<file path="src/rtl/alu_cmd_queue.sv">
// alu_cmd_queue
// Command buffer and result tracker placed directly upstream of the sequential
// ALU. Commands {A, B, opcode} are accepted over a valid/ready handshake into a
// DEPTH-entry FIFO, issued one per cycle into registered ALU operand/opcode
// outputs, and followed through the ALU's fixed latency so the ALU Result leaves
// the block qualified by out_valid and tagged with a wrapping sequence number.
//
// Ports:
//    clk, rst                 clock, asynchronous active-high reset
//    in_valid / in_ready      command handshake (in_ready = !full)
//    in_A, in_B, in_opcode    command payload
//    stall                    blocks issue this cycle
//    flush                    synchronously discards all queued commands
//    alu_A, alu_B, alu_opcode registered operands/opcode driven into the ALU
//    alu_issue                high the cycle after a command was loaded
//    alu_Result               Result returned by the ALU
//    out_valid, out_result,   completing command: result (pass-through),
//    out_tag, out_opcode      sequence tag and opcode
//    count, full, empty       FIFO status, decoded from registered state only
//
// Optional feature (macro ALU_CMDQ_STATS_EN): adds saturating 16-bit counters
//    issue_cnt (issues performed) and stall_cnt (cycles with !empty && stall).

module alu_cmd_queue #(
   parameter int DATA_W  = 8,
   parameter int OP_W    = 4,
   parameter int RES_W   = 16,
   parameter int DEPTH   = 4,
   parameter int ALU_LAT = 1,
   parameter int TAG_W   = 4
) (
   input  logic                     clk,
   input  logic                     rst,
   input  logic                     in_valid,
   output logic                     in_ready,
   input  logic [DATA_W-1:0]        in_A,
   input  logic [DATA_W-1:0]        in_B,
   input  logic [OP_W-1:0]          in_opcode,
   input  logic                     stall,
   input  logic                     flush,
   output logic [DATA_W-1:0]        alu_A,
   output logic [DATA_W-1:0]        alu_B,
   output logic [OP_W-1:0]          alu_opcode,
   output logic                     alu_issue,
   input  logic [RES_W-1:0]         alu_Result,
   output logic                     out_valid,
   output logic [RES_W-1:0]         out_result,
   output logic [TAG_W-1:0]         out_tag,
   output logic [OP_W-1:0]          out_opcode,
`ifdef ALU_CMDQ_STATS_EN
   output logic [15:0]              issue_cnt,
   output logic [15:0]              stall_cnt,
`endif
   output logic [$clog2(DEPTH):0]   count,
   output logic                     full,
   output logic                     empty
);

   localparam int PTR_W = $clog2(DEPTH);
   localparam int CNT_W = PTR_W + 1;

   logic [DATA_W-1:0] memA_q  [DEPTH];
   logic [DATA_W-1:0] memB_q  [DEPTH];
   logic [OP_W-1:0]   memOp_q [DEPTH];

   logic [PTR_W-1:0]  wrPtr_q, wrPtr_d;
   logic [PTR_W-1:0]  rdPtr_q, rdPtr_d;
   logic [CNT_W-1:0]  count_q, count_d;
   logic [TAG_W-1:0]  tagCnt_q, tagCnt_d;

   logic [DATA_W-1:0] aluA_q, aluB_q;
   logic [OP_W-1:0]   aluOp_q;
   logic [TAG_W-1:0]  aluTag_q;
   logic              aluIssue_q;

   logic              trkValid_q [ALU_LAT];
   logic [TAG_W-1:0]  trkTag_q   [ALU_LAT];
   logic [OP_W-1:0]   trkOp_q    [ALU_LAT];

   logic              pushEn;
   logic              issueEn;

   // Status flags come straight from the registered count, so in_ready never
   // depends combinationally on in_valid.
   assign full     = (count_q == CNT_W'(DEPTH));
   assign empty    = (count_q == '0);
   assign in_ready = !full;
   assign count    = count_q;

   // Flush wins over both push and issue. Issue is decided from the pre-edge
   // state, so an entry pushed into an empty queue can only issue next edge.
   always_comb begin
      pushEn   = in_valid && !full && !flush;
      issueEn  = !empty && !stall && !flush;
      wrPtr_d  = wrPtr_q;
      rdPtr_d  = rdPtr_q;
      count_d  = count_q;
      tagCnt_d = tagCnt_q;
      if (issueEn) begin
         tagCnt_d = tagCnt_q + TAG_W'(1);
      end
      if (flush) begin
         wrPtr_d = '0;
         rdPtr_d = '0;
         count_d = '0;
      end else begin
         if (pushEn) begin
            wrPtr_d = wrPtr_q + PTR_W'(1);
         end
         if (issueEn) begin
            rdPtr_d = rdPtr_q + PTR_W'(1);
         end
         if (pushEn && !issueEn) begin
            count_d = count_q + CNT_W'(1);
         end else if (issueEn && !pushEn) begin
            count_d = count_q - CNT_W'(1);
         end
      end
   end

   // FIFO storage carries no reset; only entries between the pointers are
   // ever read.
   always_ff @(posedge clk) begin
      if (pushEn) begin
         memA_q[wrPtr_q]  <= in_A;
         memB_q[wrPtr_q]  <= in_B;
         memOp_q[wrPtr_q] <= in_opcode;
      end
   end

   // Queue bookkeeping plus the ALU-facing registers. The tag travels with the
   // loaded command so the tracker sees the value the counter had at issue.
   always_ff @(posedge clk or posedge rst) begin
      if (rst) begin
         wrPtr_q    <= '0;
         rdPtr_q    <= '0;
         count_q    <= '0;
         tagCnt_q   <= '0;
         aluA_q     <= '0;
         aluB_q     <= '0;
         aluOp_q    <= '0;
         aluTag_q   <= '0;
         aluIssue_q <= 1'b0;
      end else begin
         wrPtr_q    <= wrPtr_d;
         rdPtr_q    <= rdPtr_d;
         count_q    <= count_d;
         tagCnt_q   <= tagCnt_d;
         aluIssue_q <= issueEn;
         if (issueEn) begin
            aluA_q   <= memA_q[rdPtr_q];
            aluB_q   <= memB_q[rdPtr_q];
            aluOp_q  <= memOp_q[rdPtr_q];
            aluTag_q <= tagCnt_q;
         end
      end
   end

   // Tracking pipeline mirrors the ALU latency; its last stage lines up with
   // the cycle in which alu_Result belongs to that command.
   always_ff @(posedge clk or posedge rst) begin
      if (rst) begin
         for (int i = 0; i < ALU_LAT; i++) begin
            trkValid_q[i] <= 1'b0;
            trkTag_q[i]   <= '0;
            trkOp_q[i]    <= '0;
         end
      end else begin
         trkValid_q[0] <= aluIssue_q;
         trkTag_q[0]   <= aluTag_q;
         trkOp_q[0]    <= aluOp_q;
         for (int i = 1; i < ALU_LAT; i++) begin
            trkValid_q[i] <= trkValid_q[i-1];
            trkTag_q[i]   <= trkTag_q[i-1];
            trkOp_q[i]    <= trkOp_q[i-1];
         end
      end
   end

   assign alu_A      = aluA_q;
   assign alu_B      = aluB_q;
   assign alu_opcode = aluOp_q;
   assign alu_issue  = aluIssue_q;
   assign out_valid  = trkValid_q[ALU_LAT-1];
   assign out_tag    = trkTag_q[ALU_LAT-1];
   assign out_opcode = trkOp_q[ALU_LAT-1];
   assign out_result = alu_Result;

`ifdef ALU_CMDQ_STATS_EN
   logic [15:0] issueCnt_q;
   logic [15:0] stallCnt_q;

   // Saturating activity counters; flush deliberately leaves them alone.
   always_ff @(posedge clk or posedge rst) begin
      if (rst) begin
         issueCnt_q <= '0;
         stallCnt_q <= '0;
      end else begin
         if (issueEn && (issueCnt_q != 16'hFFFF)) begin
            issueCnt_q <= issueCnt_q + 16'd1;
         end
         if (!empty && stall && (stallCnt_q != 16'hFFFF)) begin
            stallCnt_q <= stallCnt_q + 16'd1;
         end
      end
   end

   assign issue_cnt = issueCnt_q;
   assign stall_cnt = stallCnt_q;
`endif

endmodule

</file>
<file path="config.mk">
export PLATFORM = asap7
export DESIGN_NAME = alu_cmd_queue
export DESIGN_NICKNAME = d
export VERILOG_FILES = /design/src/rtl/alu_cmd_queue.sv
export SDC_FILE = /design/constraint.sdc
export NUM_CORES = 1
export LEC_CHECK = 0
export ABC_AREA = 1
export BUFFER_PORTS_ARGS = -buffer_cell BUFx2_ASAP7_75t_R
export CAP_MARGIN = 30
export CORE_MARGIN = 1.5
export CORE_UTILIZATION = 40
export CORNER = WC
export CTS_CLUSTER_DIAMETER = 25
export DETAILED_ROUTE_END_ITERATION = 12
export GPL_ROUTABILITY_DRIVEN = 0
export PLACE_DENSITY_LB_ADDON = 0.12
export SYNTH_ARGS = -nofsm -noshare
export SYNTH_HDL_FRONTEND = slang
export SYNTH_SLANG_ARGS = --single-unit
</file>
<file path="constraint.sdc">
# times in ps, capacitances in fF
create_clock -name clk -period 600 [get_ports clk]
set_input_delay 30 -clock clk [delete_from_list [all_inputs] [get_ports clk]]
set_output_delay 30 -clock clk [all_outputs]
set_load 1 [all_outputs]
</file>
==> results.md, run 1 <==
* Outcome: finished clean
* MaxCap Viol Count at 0
* DRC Markers at 0
* Avg Cell Area, Syn at 0.139 µm²
* Vias per inst at 6.25
* Pwr/cell area at 9980 nW/µm²
* ANT nets after route at 0
* Setup crit end kind: flop
* Final Routed Wirelength at 1.54 mm
* Worst-path clk slew at 22 ps
* Clock Latency Late Sink at 122 ps
* M4 wire len at 106 µm
* Pleak at 1030 nW
* GRT Total Usage at 6.63%
* Cells after DPL at 737
* Internal at 0.690 mW
* M2 WL at 630 µm
* Routed len/inst at 1.81 µm
* Core ar. at 193 µm²
* Yosys cell types at 24
* Fin Clk Skew at 8.05 ps
* Crit path DAT at 629 ps
* DRT Pass-1 Iters at 3
* Fraction of layout cells with a size suffix above 1 at 31.8%
* Root buffer cell: BUFx4
* Setup Fix Bufs, Post-CTS at 0
* Combinational Power Share at 32.8%
* Synth area leaders: DFFHQNx1 29%, DFFASRHQNx1 22%, AO21x1 16%
* Period Utilization, post-route at 86.0%
* Grt total ovfl at 0
* Setup TNS at 0 ps
* Hold Vio Cnt, Final at 0
* RSZ-0062 raised after global routing: false
* Async S/R FF share, synth at 36.0%
* R2R cell count at 8
* Post-synthesis register bit count at 125
* Critical Path RT at 713 ps
* Synth-to-Final Area Change at 22.2%
* DP HPWL at 938 µm
* Via count at 5293
* Number of global-route vias before repair at 5027
* Crit Path Category: flop to flop
* Fin crit period at 516 ps
* Cell area after synthesis at 79.2 µm²
* Synth top area share at 29.4%
* Post-Syn Instances at 569
* Part of the power in registers at 44.2%
* Io pins at 93
* Crit path to: memB_q[3][4]
* Register area share after synthesis at 51.0%
* TritonCTS buffer count at 17
* H-tree depth at 4
* Crit-path max FO at 24
* Crit Reg-Reg Startpoint: count[0]
* Std-Cell Rows at 51
* Final #Nets at 774
* Initial Util at 41.0%
* Clk sinks at 125
* Yosys top cell by area: DFFHQNx1
* Sw Ratio at 28.5%
* Synthesis warning total at 1
* Worst ir drop on vdd at 2450 µV
* M3 WL at 740 µm
* Die footprint at 291 µm²
* Slew of the pin with the lowest slew margin at 242 ps
* Max Root-Sink Buffers at 2
* Clock share of power at 23.0%
* Slew Viols, Final at 0
* Setup crit start: count[0]
* Setup violations, final at 0
* Die width at 17.1 µm
* Min-delay worst type: primary input to flop
* DRT iter0 DRCs at 143
* Number of diodes at 0
* Global-route wire length before repair at 2.45 mm
* RR Endpoint: memB_q[3][4]
* Final Non-Filler Cells at 847
* FMAX at 1.94 GHz
* I/O Buffers at 60
* Die Ht at 17.1 µm
* Post-Route Utilization at 50.1%
* CTS tree: done
* Sw Pwr at 0.276 mW
* CP Launch Type: flop
* Register-to-register setup slack at 84 ps
* Largest net degree at the start of global routing at 43
* Power Total at 0.966 mW
* Rel. slew slack at 24.5%
* Synth Flop Type: DFFHQNx1
==> per-layer routing <==
metal / up-vias / part of all wire (%) / track usage (%)
M6: 0 / 0 / 0
M7: - / 0 / 0
M4: 63 / 6.9 / 2.20
M3: 221 / 48 / 13.2
M1: 2116 / - / -
M5: 0 / 3.8 / 2.20
M2: 2893 / 41 / 14.7
==> critical path, cell delays in order, from the launching register on <==
cell and delay [ps]:
DFFASRHQNx1 117, NAND2x1 53, OAI21x1 32, BUFx2 60, NOR2x1 26, BUFx2 101
NOR2x1 39, AO21x1 39, BUFx2 30
==> logic make-up after synthesis <==
logic type | after synthesis | share of synthesized area (%)
xor+xnor | 5 | 1.01
fa+ha+maj | 1 | 0.258
flops | 125 | 51.0
simple gates | 134 | 15.1
compound gates | 199 | 24.4
buf+inv | 104 | 8.24
other cells | 1 | 0.0552
==> layout make-up <==
| class | instances | area, µm² |
|---|---|---|
| timing repair buffer | 151 | 11.1 |
| tie | 45 | 1.97 |
| inverter | 53 | 2.41 |
| sequential | 125 | 40.4 |
| tap | 102 | 2.97 |
| multi-input combinational | 339 | 32.3 |
| clock buffer | 31 | 5.64 |
| clock inverter | 1 | 0.0729 |
| fill | 1022 | 96.5 |
==> state kept, by name, summed over array words and instances (netlist names), 4 cells and up <==
name / cells
memA_q: 32
memB_q: 32
memOp_q: 16
alu_A: 8
alu_B: 8
aluTag_q: 4
alu_opcode: 4
out_opcode: 4
out_tag: 4
tagCnt_q: 4
==> layout by cell type, fill, tap and decap left out, types with 4 or more instances in the layout <==
| master | count |
|---|---|
| OA21x2 | 20 |
| BUFx8 | 5 |
| BUFx10 | 21 |
| AO21x1 | 147 |
| XOR2x2 | 5 |
| NAND2x1 | 9 |
| INVx2 | 4 |
| AND2x2 | 22 |
| BUFx2 | 150 |
| TIEHIx1 | 45 |
| NOR2x1 | 98 |
| OAI21x1 | 9 |
| AOI22x1 | 20 |
| DFFHQNx1 | 80 |
| DFFASRHQNx1 | 45 |
| INVx1 | 48 |
==> Yosys cell counts (2+ instances only) <==
| master | n |
|---|---|
| BUFx6f | 4 |
| BUFx2 | 37 |
| BUFx3 | 10 |
| OAI21x1 | 9 |
| AOI22x1 | 20 |
| NAND2x1 | 9 |
| AOI21x1 | 2 |
| XOR2x2 | 5 |
| OR3x1 | 2 |
| NOR2x1 | 98 |
| INVx2 | 2 |
| DFFHQNx1 | 80 |
| DFFASRHQNx1 | 45 |
| AO21x1 | 147 |
| AND2x2 | 22 |
| INVx1 | 50 |
| OA21x2 | 20 |
==> through the flow <==
stage,hold WS (ps),cell area [µm²],worst slack [ps]
global placement,60.0,85.4,119
finish,4.36,96.8,83.9
global route,0.387,96.8,68.7
floorplan,42.7,81.2,80.6
detailed placement,60.0,85.4,114
CTS,0.156,96.2,90.6
==> power groups by stage <==
stage	Clock [mW]	Sequential, mW	Combinational (mW)
finish	0.222	0.427	0.317
global route	0.232	0.433	0.336
CTS	0.225	0.428	0.319
detailed placement	0	0.433	0.302
global placement	0	0.432	0.299
floorplan	0	0.425	0.255
==> how the worst min path moves through the flow <==
stage                   startpoint              to  slack [ps]  depth (start not counted)
finish                    in_valid        count[1]           4                          7
global route              in_valid        count[1]         0.4                          7
CTS                        in_B[2]    memB_q[2][2]         0.2                          4
detailed placement  alu_Result[10]  out_result[10]          60                          0
global placement    alu_Result[10]  out_result[10]          60                          0
floorplan                  in_A[0]    memA_q[1][0]          43                          1
==> what timing repair did <==
action / in CTS / in global routing
hold buffers: 70 / 8
hold endpoints to repair: 113 / 22
gates resized for setup: 0 / 0
(Power assumes the default switching activity.)
==> run 2, diff against run 1 <==
- CELL_PAD_IN_SITES_DETAIL_PLACEMENT: unset -> 0
- CELL_PAD_IN_SITES_GLOBAL_PLACEMENT: unset -> 1
==> run 2 against run 1 <==
Effect of this change: total power fell by 0.66%; wire length rose by 2.1%; sequential cell count did not move; global-route usage rose by 0.14 points; critical path type unchanged; maximum frequency rose by 0.52%; core utilization barely moved; clock skew rose by 0.22 ps.
==> results.md, run 2 (synthesis gave the netlist of run 1 again) <==
* Placed Area at 85.4 µm² (about the same)
* Final #Nets at 776 (was 774)
* Global-route wire length before repair at 2.47 mm (was 2.45 mm)
* Setup crit end kind: flop (unchanged)
* Most common cell after layout, fill and taps aside: BUFx2 (unchanged)
* Fin crit period at 513 ps (was 516 ps)
* Slew of the pin with the lowest slew margin at 245 ps (was 242 ps)
* Fraction of layout cells with a size suffix above 1 at 32.1% (was 31.8%)
* Initial Util at 41.0% (unchanged)
* Post-CTS Hold Fix Bufs at 75 (was 70)
* Io pins at 93 (unchanged)
* Setup violations, final at 0 (unchanged)
* Clk sinks at 125 (unchanged)
* Slew Viols, Final at 0 (unchanged)
* Pwr/cell area at 9920 nW/µm² (was 9980 nW/µm²)
* Register-to-register setup slack at 87 ps (was 84 ps)
* Largest net degree at the start of global routing at 43 (unchanged)
* R2R cell count at 8 (unchanged)
* Max Root-Sink Buffers at 2 (unchanged)
* DRT iter0 DRCs at 84 (was 143)
* Min-delay worst type: primary input to async pin (was primary input to flop)
* Die footprint at 291 µm² (unchanged)
* Hold Vio Cnt, Final at 0 (unchanged)
* Crit Reg-Reg Startpoint: count[0] (unchanged)
* Largest regs: memA_q x32, memB_q x32, memOp_q x16 (unchanged)
* Setup TNS at 0 ps (unchanged)
* RR Endpoint: memOp_q[2][3] (was memB_q[3][4])
* DRT Pass-1 Iters at 2 (was 3)
* Fin Clk Skew at 8.28 ps (was 8.05 ps)
* Root buffer cell: BUFx4 (unchanged)
* Grt total ovfl at 0 (unchanged)
* Crit Path Category: flop to flop (unchanged)
* CTS tree: done (unchanged)
* RSZ-0062 raised after global routing: false (unchanged)
* Outcome: finished clean (unchanged)
* TritonCTS buffer count at 17 (unchanged)
* GRT Total Usage at 6.77% (was 6.63%)
* Synth-to-Final Area Change at 22.1% (was 22.2%)
* CP Launch Type: flop (unchanged)
* Pleak at 1020 nW (was 1030 nW)
* Via count at 5291 (was 5293)
* Post-CTS resize count at 0 (unchanged)
* DRC Markers at 0 (unchanged)
* Critical Path RT at 714 ps (was 713 ps)
* Std-Cell Rows at 51 (unchanged)
* MaxCap Viol Count at 0 (unchanged)
* Routed len/inst at 1.85 µm (was 1.81 µm)
* DP HPWL at 955 µm (was 938 µm)
* Number of diodes at 0 (unchanged)
* Setup crit start: count[0] (unchanged)
* Setup slack after layout at 86.5 ps (was 83.9 ps)
* Rel. slew slack at 23.5% (was 24.5%)
* Vias per inst at 6.23 (was 6.25)
* Worst ir drop on vdd at 2410 µV (was 2450 µV)
* Clock Latency Late Sink at 123 ps (was 122 ps)
* Die width at 17.1 µm (unchanged)
* I/O Buffers at 60 (unchanged)
* Core ar. at 193 µm² (unchanged)
* Dpl ws at 111 ps (was 114 ps)
* Most frequent cells in the layout: 153 x BUFx2, 147 x AO21x1, 98 x NOR2x1 (was 150 x BUFx2, 147 x AO21x1, 98 x NOR2x1)
* Setup Fix Bufs, Post-CTS at 0 (unchanged)
* Crit path DAT at 628 ps (was 629 ps)
* ANT nets after route at 0 (unchanged)
* H-tree depth at 4 (unchanged)
* Period Utilization, post-route at 85.6% (was 86.0%)
* Number of global-route vias before repair at 4995 (was 5027)
* Worst-path clk slew at 21 ps (was 22 ps)
* Final Routed Wirelength at 1.57 mm (was 1.54 mm)
* Final Instance Area at 96.7 µm² (was 96.8 µm²)
* FMAX at 1.95 GHz (was 1.94 GHz)
* Crit-path max FO at 20 (was 24)
* Die Ht at 17.1 µm (unchanged)
==> run 2: per-stage QoR <==
stage	total power [mW]	std cells	utilization, %	hold WS (ps)
floorplan	0.680	613	-	42.7
global placement	0.732	736	44.2	60.0
detailed placement	0.735	736	44.2	60.0
CTS	0.965	843	49.8	0.0818
global route	0.996	849	50.0	3.02
finish	0.960	849	50.0	1.64
==> run 2: how the worst max path moves through the flow <==
stage | slack (ps) | endpoint | depth (start not counted)
after floorplan | 81 | count[2] | 11
after global placement | 119 | count[2] | 11
after detailed placement | 111 | count[2] | 11
after CTS | 89 | memB_q[1][3] | 8
after global routing | 62 | memB_q[1][3] | 8
final | 87 | memOp_q[2][3] | 8
==> run 2: cell type report <==
| cell class | count | area, µm² |
|---|---|---|
| Clock buffer | 29 | 5.22 |
| Clock inverter | 3 | 0.219 |
| Fill cell | 1028 | 96.6 |
| Inverter | 53 | 2.42 |
| Multi-Input combinational cell | 339 | 32.3 |
| Sequential cell | 125 | 40.4 |
| Tap cell | 102 | 2.97 |
| Tie cell | 45 | 1.97 |
| Timing Repair Buffer | 153 | 11.3 |
==> run 2: routing by layer <==
| metal | GRT usage, % | routed length, µm | vias up |
|---|---|---|---|
| M1 | - | - | 2120 |
| M2 | 15.1 | 647 | 2882 |
| M3 | 13.0 | 723 | 228 |
| M4 | 2.77 | 131 | 61 |
| M5 | 2.33 | 66 | 0 |
| M6 | 0 | 0 | 0 |
| M7 | 0 | 0 | - |
==> run 2: worst max-delay path, cell delays in order (launching register included) <==
cell and delay, ps:
DFFASRHQNx1 117, NAND2x1 54, OAI21x1 33, BUFx2 60
NOR2x1 35, BUFx2 92, NOR2x1 37, AO21x1 38
BUFx2 29
==> run 2: power breakdown <==
part           internal (mW)  leakage (nW)  total (mW)  switching, mW
registers              0.362           362       0.427         0.0649
clock network          0.138           108       0.214         0.0759
logic                  0.180           554       0.318          0.137
==> run 3, diff against run 2 <==
==> constraint.sdc (replaced) <==
# times in ps, capacitances in fF
create_clock -name clk -period 600 [get_ports clk]
set_input_delay 120 -clock clk [delete_from_list [all_inputs] [get_ports clk]]
set_output_delay 120 -clock clk [all_outputs]
set_load 1 [all_outputs]
==> run 3 against run 2 <==
Effect of this change: clock power rose by 32%; sequential share of layout area grew 1.8 points; worst hold slack improved by 33 ps; die area unchanged; worst setup slack improved by 9.9 ps; clock skew shrank 0.11 ps; combinational power down 6.3%; final area decreased by 4.2%; total power increased by 5.1%; critical path type unchanged; largest cell class unchanged.
==> results.md, run 3 (synthesis gave the netlist of run 1 again) <==
* Outcome: finished clean (unchanged)
* Final Routed Wirelength at 1.50 mm (was 1.57 mm)
* Setup Fix Bufs, Post-CTS at 0 (unchanged)
* Post-CTS resize count at 0 (unchanged)
* Core ar. at 193 µm² (unchanged)
* Hold Vio Cnt, Final at 0 (unchanged)
* Critical Path RT at 690 ps (was 714 ps)
* Fin Clk Skew at 8.17 ps (was 8.28 ps)
* DP HPWL at 951 µm (was 955 µm)
* Largest net degree at the start of global routing at 43 (unchanged)
* Crit path DAT at 593 ps (was 628 ps)
* Via count at 4890 (was 5291)
* Number of global-route vias before repair at 4690 (was 4995)
* Post-Route Utilization at 47.9% (was 50.0%)
* Crit-path max FO at 41 (was 20)
* CTS tree: done (unchanged)
* Clock Latency Late Sink at 123 ps (about the same)
* Worst ir drop on vdd at 2490 µV (was 2410 µV)
* Synth-to-Final Area Change at 16.9% (was 22.1%)
* Std-Cell Rows at 51 (unchanged)
* H-tree depth at 4 (unchanged)
* GRT Total Usage at 6.51% (was 6.77%)
* CP max-delay cell: DFFASRHQNx1 (unchanged)
* Die width at 17.1 µm (unchanged)
* Initial Util at 41.0% (unchanged)
* Pwr/cell area at 10900 nW/µm² (was 9920 nW/µm²)
* Setup violations, final at 0 (unchanged)
* Cells on Worst Hold Path at 2
* RSZ-0062 raised after global routing: false (unchanged)
* Period Utilization, post-route at 83.9% (was 85.6%)
* DRC Markers at 0 (unchanged)
* Most frequent cells in the layout: 147 x AO21x1, 98 x NOR2x1, 80 x DFFHQNx1 (was 153 x BUFx2, 147 x AO21x1, 98 x NOR2x1)
* Slew of the pin with the lowest slew margin at 244 ps (was 245 ps)
* DRT iter0 DRCs at 94 (was 84)
* Crit path cell chain: NAND2x1 > OAI21x1 > BUFx2 > NOR2x1 > BUFx3 > AO211x2 (was NAND2x1 > OAI21x1 > BUFx2 > NOR2x1 > BUFx2 > NOR2x1 > AO21x1 > BUFx2)
* I/O Buffers at 60 (unchanged)
* Power Total at 1.01 mW (was 0.960 mW)
* Rel. slew slack at 23.8% (was 23.5%)
* ANT nets after route at 0 (unchanged)
* Slew Viols, Final at 0 (unchanged)
* Setup crit end kind: flop (unchanged)
* Crit Path Category: flop to flop (unchanged)
* Final #Nets at 694 (was 776)
* Setup TNS at 0 ps (unchanged)
* Die Ht at 17.1 µm (unchanged)
* TritonCTS buffer count at 17 (unchanged)
* DRT Pass-1 Iters at 3 (was 2)
* Global-route wire length before repair at 2.37 mm (was 2.47 mm)
* Post-CTS Hold Fix Bufs at 0 (was 75)
* Fraction of layout cells with a size suffix above 1 at 23.8% (was 32.1%)
* Largest regs: memA_q x32, memB_q x32, memOp_q x16 (unchanged)
* MaxCap Viol Count at 0 (unchanged)
* Max incr delay on CP at 119 ps (was 117 ps)
* Root buffer cell: BUFx4 (unchanged)
* R2R cell count at 6 (was 8)
* Fin crit period at 504 ps (was 513 ps)
* Vias per inst at 6.38 (was 6.23)
* Clk sinks at 125 (unchanged)
* Grt total ovfl at 0 (unchanged)
* FMAX at 1.99 GHz (was 1.95 GHz)
* Worst-path clk slew at 24 ps (was 21 ps)
* Min-delay worst type: primary input to flop (was primary input to async pin)
* Most common cell after layout, fill and taps aside: AO21x1 (was BUFx2)
* Die footprint at 291 µm² (unchanged)
* Io pins at 93 (unchanged)
* Max Root-Sink Buffers at 2 (unchanged)
* CP Launch Type: flop (unchanged)
* Pleak at 991 nW (was 1020 nW)
* Number of diodes at 0 (unchanged)
* Routed len/inst at 1.95 µm (was 1.85 µm)
==> run 3: final cells by class <==
| cell class | instances | area (µm²) |
|---|---|---|
| clock buffers | 27 | 6.95 |
| clock inverters | 5 | 0.437 |
| fillers | 965 | 101 |
| inverters | 53 | 2.42 |
| multi-input cells | 339 | 32.3 |
| flip-flops and latches | 125 | 40.4 |
| well taps | 102 | 2.97 |
| tie cells | 45 | 1.97 |
| repair buffers | 71 | 5.25 |
==> run 3: worst max-delay path: cells and delay by family, from the launching register on <==
family / cells / cell delay (ps)
buffers and inverters: 2 / 161
flip-flops: 1 / 119
AO/OA/AOI/OAI: 2 / 111
AND/OR/NAND/NOR: 2 / 76
==> run 3: path summary, 6_finish.rpt <==
| kind | from | endpoint | slack [ps] |
|---|---|---|---|
| worst min register to register | alu_issue | out_valid | 72 |
| worst max-delay path | count[0] | wrPtr_q[1] | 96 |
| worst max register to register | count[0] | wrPtr_q[1] | 96 |
| max in group asynchronous | rst | alu_A[1] | 413 |
| worst min-delay path | in_A[4] | memA_q[3][4] | 35 |
| min in group asynchronous | rst | out_valid | 39 |
==> run 3: per-stage QoR <==
step | hold WS, ps | setup slack [ps] | cell area (µm²) | instances
2_1_floorplan | 70.3 | 60.4 | 81.2 | 613
3_3_place_gp | 71.2 | 88.9 | 85.3 | 735
3_5_place_dp | 72.5 | 81.1 | 85.3 | 735
4_1_cts | 31.8 | 92.7 | 92.7 | 767
5_1_grt | 27.4 | 77.0 | 92.7 | 767
6_report | 35.1 | 96.4 | 92.7 | 767
==> run 3: routing by layer <==
metal	GRT usage [%]	up-vias	routed length, µm
M1	-	1956	-
M3	12.3	203	697
M4	2.50	76	104
M7	0	-	0
M6	0	0	0
M5	2.74	0	74
M2	14.6	2655	623
==> run 3: where the power goes <==
| group | total (mW) | leakage [nW] | internal, mW | switching [mW] |
|---|---|---|---|---|
| registers | 0.428 | 362 | 0.362 | 0.0657 |
| clock network | 0.283 | 156 | 0.200 | 0.0830 |
| logic | 0.298 | 472 | 0.166 | 0.131 |
| total | 1.01 | 991 | 0.728 | 0.280 |
